`src/rtl/sram_like_pkg.sv`:
```
// Shared types for the sram-like arbiter: port owner tag, request bundle, size codes.
package sram_like_pkg;

  localparam int SRAM_ADDR_W = 32;
  localparam int SRAM_DATA_W = 32;

  localparam logic [1:0] SIZE_BYTE = 2'd0;
  localparam logic [1:0] SIZE_HALF = 2'd1;
  localparam logic [1:0] SIZE_WORD = 2'd2;

  typedef enum logic {OWN_INST = 1'b0, OWN_DATA = 1'b1} owner_e;

  typedef enum logic {LK_IDLE = 1'b0, LK_HELD = 1'b1} lock_e;

  typedef struct packed {
    logic                   wr;
    logic [1:0]             size;
    logic [SRAM_ADDR_W-1:0] addr;
    logic [SRAM_DATA_W-1:0] wdata;
  } sram_req_t;

endpackage

```
`src/rtl/sram_like_arbiter_owner_fifo.sv`:
```
// In-order FIFO of owner tags for accepted-but-unanswered transactions.
module owner_fifo
  import sram_like_pkg::*;
#(
  parameter int DEPTH = 4
) (
  input  logic   clk,
  input  logic   rst_n,
  input  logic   push,
  input  owner_e push_owner,
  input  logic   pop,
  output logic   full,
  output logic   empty,
  output owner_e head
);

  localparam int PW = $clog2(DEPTH);

  logic [PW-1:0] wr_ptr_q, rd_ptr_q;
  logic [PW:0]   count_q;
  owner_e        mem_q [DEPTH];

  // DEPTH is a power of two, so pointers wrap naturally.
  always_ff @(posedge clk) begin
    if (!rst_n) begin
      wr_ptr_q <= '0;
      rd_ptr_q <= '0;
      count_q  <= '0;
    end else begin
      if (push) wr_ptr_q <= wr_ptr_q + 1'b1;
      if (pop)  rd_ptr_q <= rd_ptr_q + 1'b1;
      case ({push, pop})
        2'b10:   count_q <= count_q + 1'b1;
        2'b01:   count_q <= count_q - 1'b1;
        default: count_q <= count_q;
      endcase
    end
  end

  always_ff @(posedge clk) begin
    if (push) mem_q[wr_ptr_q] <= push_owner;
  end

  assign full  = (count_q == (PW+1)'(DEPTH));
  assign empty = (count_q == '0);
  assign head  = mem_q[rd_ptr_q];

endmodule

```
`src/rtl/sram_like_arbiter.sv`:
```
// Shares one sram-like port between inst and data masters; responses routed in order.
// Optional ARB_ROUND_ROBIN_EN: alternate grants on contention instead of data>inst priority.
module sram_like_arbiter
  import sram_like_pkg::*;
#(
  parameter int OUTSTANDING = 4,
  parameter int ADDR_W      = 32,
  parameter int DATA_W      = 32
) (
  input  logic              clk,
  input  logic              rst_n,
  input  logic              inst_req,
  input  logic              inst_wr,
  input  logic [1:0]        inst_size,
  input  logic [ADDR_W-1:0] inst_addr,
  input  logic [DATA_W-1:0] inst_wdata,
  output logic              inst_addr_ok,
  output logic              inst_data_ok,
  output logic [DATA_W-1:0] inst_rdata,
  input  logic              data_req,
  input  logic              data_wr,
  input  logic [1:0]        data_size,
  input  logic [ADDR_W-1:0] data_addr,
  input  logic [DATA_W-1:0] data_wdata,
  output logic              data_addr_ok,
  output logic              data_data_ok,
  output logic [DATA_W-1:0] data_rdata,
  output logic              m_req,
  output logic              m_wr,
  output logic [1:0]        m_size,
  output logic [ADDR_W-1:0] m_addr,
  output logic [DATA_W-1:0] m_wdata,
  input  logic              m_addr_ok,
  input  logic              m_data_ok,
  input  logic [DATA_W-1:0] m_rdata
);

  sram_req_t inst_r, data_r, sel_r;
  lock_e     lock_q, lock_d;
  owner_e    lock_own_q, lock_own_d;
  owner_e    gnt, fifo_head;
  logic      gnt_vld, accept, pop, fifo_full, fifo_empty;

  assign inst_r = '{wr: inst_wr, size: inst_size,
                    addr: SRAM_ADDR_W'(inst_addr), wdata: SRAM_DATA_W'(inst_wdata)};
  assign data_r = '{wr: data_wr, size: data_size,
                    addr: SRAM_ADDR_W'(data_addr), wdata: SRAM_DATA_W'(data_wdata)};

`ifdef ARB_ROUND_ROBIN_EN
  owner_e last_q;

  always_ff @(posedge clk) begin
    if (!rst_n)      last_q <= OWN_INST;
    else if (accept) last_q <= gnt;
  end
`endif

  // Full is the registered count: a pop this cycle does not free a slot until next cycle.
  always_comb begin
    gnt     = OWN_DATA;
    gnt_vld = 1'b0;
    if (rst_n && !fifo_full) begin
      if (lock_q == LK_HELD) begin
        gnt     = lock_own_q;
        gnt_vld = 1'b1;
      end else if (data_req && inst_req) begin
`ifdef ARB_ROUND_ROBIN_EN
        gnt = (last_q == OWN_INST) ? OWN_DATA : OWN_INST;
`else
        gnt = OWN_DATA;
`endif
        gnt_vld = 1'b1;
      end else if (data_req) begin
        gnt     = OWN_DATA;
        gnt_vld = 1'b1;
      end else if (inst_req) begin
        gnt     = OWN_INST;
        gnt_vld = 1'b1;
      end
    end
  end

  assign sel_r   = (gnt == OWN_DATA) ? data_r : inst_r;
  assign m_req   = gnt_vld & ((gnt == OWN_DATA) ? data_req : inst_req);
  assign m_wr    = m_req & sel_r.wr;
  assign m_size  = m_req ? sel_r.size : 2'b00;
  assign m_addr  = m_req ? ADDR_W'(sel_r.addr) : '0;
  assign m_wdata = m_req ? DATA_W'(sel_r.wdata) : '0;

  assign accept       = m_req & m_addr_ok;
  assign inst_addr_ok = accept & (gnt == OWN_INST);
  assign data_addr_ok = accept & (gnt == OWN_DATA);

  always_comb begin
    lock_d     = lock_q;
    lock_own_d = lock_own_q;
    case (lock_q)
      LK_IDLE: if (m_req && !m_addr_ok) begin
        lock_d     = LK_HELD;
        lock_own_d = gnt;
      end
      LK_HELD: if (accept) lock_d = LK_IDLE;
      default: lock_d = LK_IDLE;
    endcase
  end

  always_ff @(posedge clk) begin
    if (!rst_n) begin
      lock_q     <= LK_IDLE;
      lock_own_q <= OWN_INST;
    end else begin
      lock_q     <= lock_d;
      lock_own_q <= lock_own_d;
    end
  end

  // Responses with nothing outstanding are dropped.
  assign pop          = rst_n & m_data_ok & ~fifo_empty;
  assign inst_data_ok = pop & (fifo_head == OWN_INST);
  assign data_data_ok = pop & (fifo_head == OWN_DATA);
  assign inst_rdata   = m_rdata;
  assign data_rdata   = m_rdata;

  owner_fifo #(.DEPTH(OUTSTANDING)) u_owner_fifo (
    .clk        (clk),
    .rst_n      (rst_n),
    .push       (accept),
    .push_owner (gnt),
    .pop        (pop),
    .full       (fifo_full),
    .empty      (fifo_empty),
    .head       (fifo_head)
  );

endmodule

```
`config.mk`:
```
export PLATFORM = asap7
export DESIGN_NAME = sram_like_arbiter
export DESIGN_NICKNAME = d
export VERILOG_FILES = /design/src/rtl/sram_like_pkg.sv /design/src/rtl/sram_like_arbiter_owner_fifo.sv /design/src/rtl/sram_like_arbiter.sv
export SDC_FILE = /design/constraint.sdc
export NUM_CORES = 1
export LEC_CHECK = 0
export BUFFER_PORTS_ARGS = -buffer_cell BUFx2_ASAP7_75t_R
export CAP_MARGIN = 40
export CELL_PAD_IN_SITES_DETAIL_PLACEMENT = 1
export CELL_PAD_IN_SITES_GLOBAL_PLACEMENT = 2
export CORE_ASPECT_RATIO = 1.4
export CORE_UTILIZATION = 18
export CORNER = WC
export CTS_BUF_LIST = BUFx2_ASAP7_75t_R BUFx4_ASAP7_75t_R BUFx8_ASAP7_75t_R
export DETAILED_ROUTE_END_ITERATION = 8
export PLACE_DENSITY = 0.91
export SYNTH_ARGS = -nofsm -noshare
export SYNTH_HDL_FRONTEND = slang
export SYNTH_SLANG_ARGS = --single-unit
```
`constraint.sdc`:
```
# times in ps, capacitances in fF
create_clock -name clk -period 520 [get_ports clk]
set_input_delay 0 -clock clk [delete_from_list [all_inputs] [get_ports clk]]
set_output_delay 0 -clock clk [all_outputs]
set_load 0.5 [all_outputs]
```
==> impl_metrics.toml, run 1 <==
[cells_and_area]
n_antenna_cell = 0
drive_above_1_share_pct = 87.21
fillers = 1183
post-route-util_pct = 24.74
area_growth_pct = 36.09
nNetsFinal = 697
multi_input_comb_area_um2 = 25.59
final_cell_mix = "BUFx2 (221), AND2x2 (142), OA21x2 (75), DFFHQNx1 (15), INVx1 (14)"
final_common_cell = "BUFx2"
register_area_um2 = 4.374

[critical_path]
path_max_fanout = 50
path_class = "reg -> out"
critPathArrivalTime_ps = 494
endpoint_kind = "output pin"
startpoint = "u_owner_fifo.count_q[1]$_SDFFE_PN0P_"
crit_required_ps = 520
reg2reg_from = "u_owner_fifo.count_q[1]$_SDFFE_PN0P_"
cp-start-kind = "register"

[sta]
worst_pin_slew_ps = 188.0
finalCritPeriodShare_pct = 94.91
clock.fmax_mhz = 2026
finalSetupTns_ps = 0
setup_viol = 0
rsz0062_at_grt = "no"
setup_ws_ps = 26.49
min_period_ps = 493.5
skew_ps = 3.253
slew-limit-headroom_pct = 41.25
maxSlewViolCount = 0
hold_viol_final = 0

[synthesis]
ys_async_sr_fraction_pct = 0
ys_types = 22
synth-seq-cells = 15
ys_seq_area_share_pct = 11.64
synthCells = 388
synth-main-ff-cell = "DFFHQNx1"
syn_avg_cell_area_um2 = 0.09684
synth_nets = 560
netlist_area_um2 = 37.57
ys_warn_count = 1

[pwr]
power_density_nw_per_um2 = 2442
p_total_w = 0.0001249
power_leakage_nw = 748.5
irDropWorstVdd_v = 0.0008758

[min_path]
hold_path_class = "in -> out"
worstHoldStart = "m_rdata[17]"

[clock_tree]
numCtsBuffers = 3
ctsResizeCount = 0
clkSinkCount = 15
cts_max_path_buffers = 2
clockRootBuffer = "BUFx4"
tritoncts = "built"
cts.clk_slew.worst_paths_ps = 27
clk_latency_ps = 71
htree_levels = 1

[global_routing]
grt-ovfl-total = 0
grt_pass1_wl_um = 1815
grt_pass1_vias = 3776
grt_usage_pct = 5.156
grt_max_degree = 58

[floorplan]
die_h_um = 19.09
coreArea_um2 = 206.7
die_w_um = 14.21
num_rows = 63
ios = 308
initial_utilization_pct = 18.18
die-area_um2 = 271.3

[run]
drv_cap = 0

[place]
pre_cts_ws_ps = 100.2
dp_hpwl_um = 1029
io_buffers = 211
gp_congestion = 0.5574

[drt]
ant_nets = 0
dr.pass1.iters = 3
drt_iter0_markers = 53
num_vias = 3620
drc = 0
routed_via_density = 5.569
wire_per_inst_um = 1.869
wirelength_um = 1215

[status]
status = "completed"
-- stage by stage --
step / hold slack (ps) / cell area [um^2] / instances
6_report: 0.01547 / 51.13 / 650
5_1_grt: 0.01935 / 51.13 / 650
4_1_cts: 0.01516 / 50.99 / 648
3_5_place_dp: 0.01516 / 50.32 / 640
3_3_place_gp: 0.01516 / 50.32 / 640
2_1_floorplan: 19.07 / 37.57 / 388
-- worst max-delay path, cell delays in order, from the launching register on --
cell,delay [ps]
DFFHQNx1,109
NAND2x2,36
OA21x2,48
OAI21x1,23
BUFx5,61
AND2x2,57
OA21x2,36
BUFx2,28
-- per-layer routing --
layer	up-vias	GRT usage, %	routed length, um
M1	1465	-	-
M2	1696	9.446	383
M3	234	9.866	521
M4	195	2.031	142
M5	30	3.883	160
M6	0	0.3605	6
M7	-	0	0
-- kinds of logic (layout without fill, tap and decap cells) --
group,Yosys count,after routing,synth area share [%]
buf+inv,106,242,20.26
compound gates,93,93,26.35
flops,15,15,11.64
simple gates,171,171,40.47
xor+xnor,3,3,1.281
-- cell type report --
class | instances | share of cell area, %
Sequential cell | 15 | 8.554
Inverter | 14 | 1.198
Clock buffer | 4 | 0.7414
Timing Repair Buffer | 224 | 32.28
Tap cell | 126 | 7.186
Multi-Input combinational cell | 267 | 50.04
-- repair_timing --
action	4_1_cts	5_1_grt
endpoints found under the hold margin	9	1
hold buffers	4	1
setup endpoints to repair	0	13
setup buffers	0	1
-- cells in the mapped netlist, types with 2 or more instances --
master    instances  area share, %
AND5x1            3           0.93
AO21x1            2           0.47
AND3x1            5            1.2
NAND2x1           4           0.93
DFFHQNx1         15             12
BUFx2            84             16
AND2x2          142             33
OR3x1             5            1.2
OA211x2           7            2.2
NOR2x1            4           0.93
OA21x2           75             20
BUFx3             5            1.2
OAI21x1           3           0.93
AOI21x1           4            1.2
AND4x1            5            1.4
OR4x1             2           0.54
BUFx6f            3            1.2
INVx1            14            1.6
XNOR2x2           3            1.3
-- power breakdown --
part	total, W	switching, W	internal [W]
combinational	0.0000745	0.0000266	0.0000471
sequential	0.0000325	0.00000198	0.0000305
clock	0.0000179	0.00000833	0.00000957
-- final timing paths --
kind | to | slack [ps] | depth (start not counted)
max | m_wdata[4] | 26 | 7
max reg2reg | u_owner_fifo.mem_q[0]$_DFFE_PP_ | 114 | 6
min reg2reg | u_owner_fifo.mem_q[3]$_DFFE_PP_ | 78 | 1
min | inst_rdata[17] | 0.02 | 0
Power figures use the tool's default switching activity.
==> inputs of run 2 (changes only) <==
==> constraint.sdc (replaced) <==
# times in ps, capacitances in fF
create_clock -name clk -period 520 [get_ports clk]
set_input_delay 78 -clock clk [delete_from_list [all_inputs] [get_ports clk]]
set_output_delay 78 -clock clk [all_outputs]
set_load 0.5 [all_outputs]
==> run 2 against run 1 <==
The run now ends with setup timing unresolved. Clock skew grew 0.33 ps. Global-route usage up 0.28 points. Core utilization is 1.4 points higher. Worst hold slack gained 37 ps.
==> impl_metrics.toml, run 2 (synthesis gave the netlist of run 1 again) <==
[status]
status = "finished with violations"
violations = "setup timing"

[pwr]
power_density_nw_per_um2 = 2477
p_sw_w = 0.00003880
p_comb_share_pct = 62.4
internal-power_w = 0.00009407
power.share.clock_pct = 13.4
power_leakage_nw = 843.7
irDropWorstVdd_v = 0.0006074
switching_share_pct = 29.02
p_seq_share_pct = 24.2

[clock_tree]
clkSinkCount = 15
cts.clk_slew.worst_paths_ps = 29
cts_max_path_buffers = 2
tritoncts = "built"
numCtsBuffers = 3
clk_latency_ps = 71
postCtsHoldBufs = 0
htree_levels = 1
clockRootBuffer = "BUFx4"

[drt]
num_vias = 3686
wire_per_inst_um = 1.950
m4_length_um = 140
wirelength_um = 1287
ant_nets = 0
drc = 0
routed_via_density = 5.585
dr.pass1.iters = 2
wl_m3_um = 560
routedLengthm2_um = 430
drt_iter0_markers = 71

[min_path]
hold_path_class = "in -> reg"
worstHoldStart = "rst_n"

[cells_and_area]
n_antenna_cell = 0
final_common_cell = "BUFx2"
area_growth_pct = 43.65
nNetsFinal = 707
drive_above_1_share_pct = 87.45
final_cell_mix = "BUFx2 (178), AND2x2 (140), OA21x2 (75), BUFx3 (46), DFFHQNx1 (15)"
post-route-util_pct = 26.12

[critical_path]
startpoint = "lock_own_q$_SDFFE_PN0P_"
max_stage_delay_ps = 95
cp-start-kind = "register"
cpMaxStageDelayCell = "DFFHQNx1"
reg2reg_from = "lock_own_q$_SDFFE_PN0P_"
crit_required_ps = 442
endpoint_kind = "output pin"
path_class = "reg -> out"
critPathBufInv = 3
crit_chain = "BUFx2 -> AND2x2 -> OA21x2 -> BUFx10 -> AND2x2 -> OA21x2 -> BUFx2"
path_max_fanout = 45
cpLargestDelayFamily = "buffers and inverters"
critPathArrivalTime_ps = 449

[sta]
skew_ps = 3.583
maxSlewViolCount = 0
rsz0062_at_grt = "yes"
clock.fmax_mhz = 1896
slew-limit-headroom_pct = 73.88
finalSetupTns_ps = -111.5
min_period_ps = 527.3
hold_viol_final = 0
setup_viol = 36
finalCritPeriodShare_pct = 101.4
worst_pin_slew_ps = 83.58
setup_ws_ps = -7.300

[global_routing]
grt_usage_pct = 5.433
grt_max_degree = 47
grt-ovfl-total = 0
grt_pass1_wl_um = 1894
grt_pass1_vias = 3797

[floorplan]
coreArea_um2 = 206.7
ios = 308
initial_utilization_pct = 18.18
num_rows = 63
die_h_um = 19.09
die-area_um2 = 271.3
die_w_um = 14.21

[place]
io_buffers = 211
dp_hpwl_um = 1032
gp_congestion = 0.5604

[run]
drv_cap = 0
[run 2: power by group through the flow]
stage                     Combinational (W)   Clock, W  Sequential (W)
after floorplan                   0.0000547          0       0.0000332
after global placement            0.0000750          0       0.0000334
after detailed placement          0.0000756          0       0.0000334
after CTS                         0.0000796  0.0000183       0.0000323
after global routing              0.0000881  0.0000189       0.0000325
final                             0.0000835  0.0000179       0.0000323
[run 2: final cells by class]
cell class                 instances  area (um^2)
timing repair buffer             234        19.23
inverter                          14       0.6124
fill                            1235        152.7
multi-input combinational        267        25.70
tap                              126        3.674
clock buffer                       4       0.3791
sequential                        15        4.374
[run 2: final timing paths]
path / to / slack [ps] / cells past startpoint
max: m_addr[10] / -7 / 7
min: lock_own_q$_SDFFE_PN0P_ / 37 / 2
max reg2reg: u_owner_fifo.count_q[1]$_SDFFE_PN0P_ / 96 / 6
min reg2reg: u_owner_fifo.mem_q[3]$_DFFE_PP_ / 79 / 1
[run 2: repair_timing]
action                     CTS  global route
cloned                       3             1
resized for setup           15            62
setup buffers                6             2
pin swaps                    3             2
setup endpoints to repair   67            67
hold endpoints to repair     0             0
[run 2: per-layer routing]
layer  vias up  track usage, %  share of wire, %
M1        1485               -                 -
M2        1739           10.36                33
M3         243           10.60                44
M4         191           1.807                11
M5          28           3.718                12
M6           0          0.3605              0.47
M7           -               0                 0
[run 2: per-stage QoR]
step | instances | instance area [um^2] | hold WS (ps) | worst slack (ps) | power, W
after floorplan | 388 | 37.57 | 76.01 | 69.69 | 0.00008789
after global placement | 644 | 50.68 | 78.48 | 56.51 | 0.0001084
after detailed placement | 644 | 50.68 | 79.57 | 54.47 | 0.0001091
after CTS | 657 | 52.37 | 36.30 | -1.201 | 0.0001302
after global routing | 660 | 53.98 | 36.61 | -24.53 | 0.0001396
final | 660 | 53.98 | 37.38 | -7.300 | 0.0001337
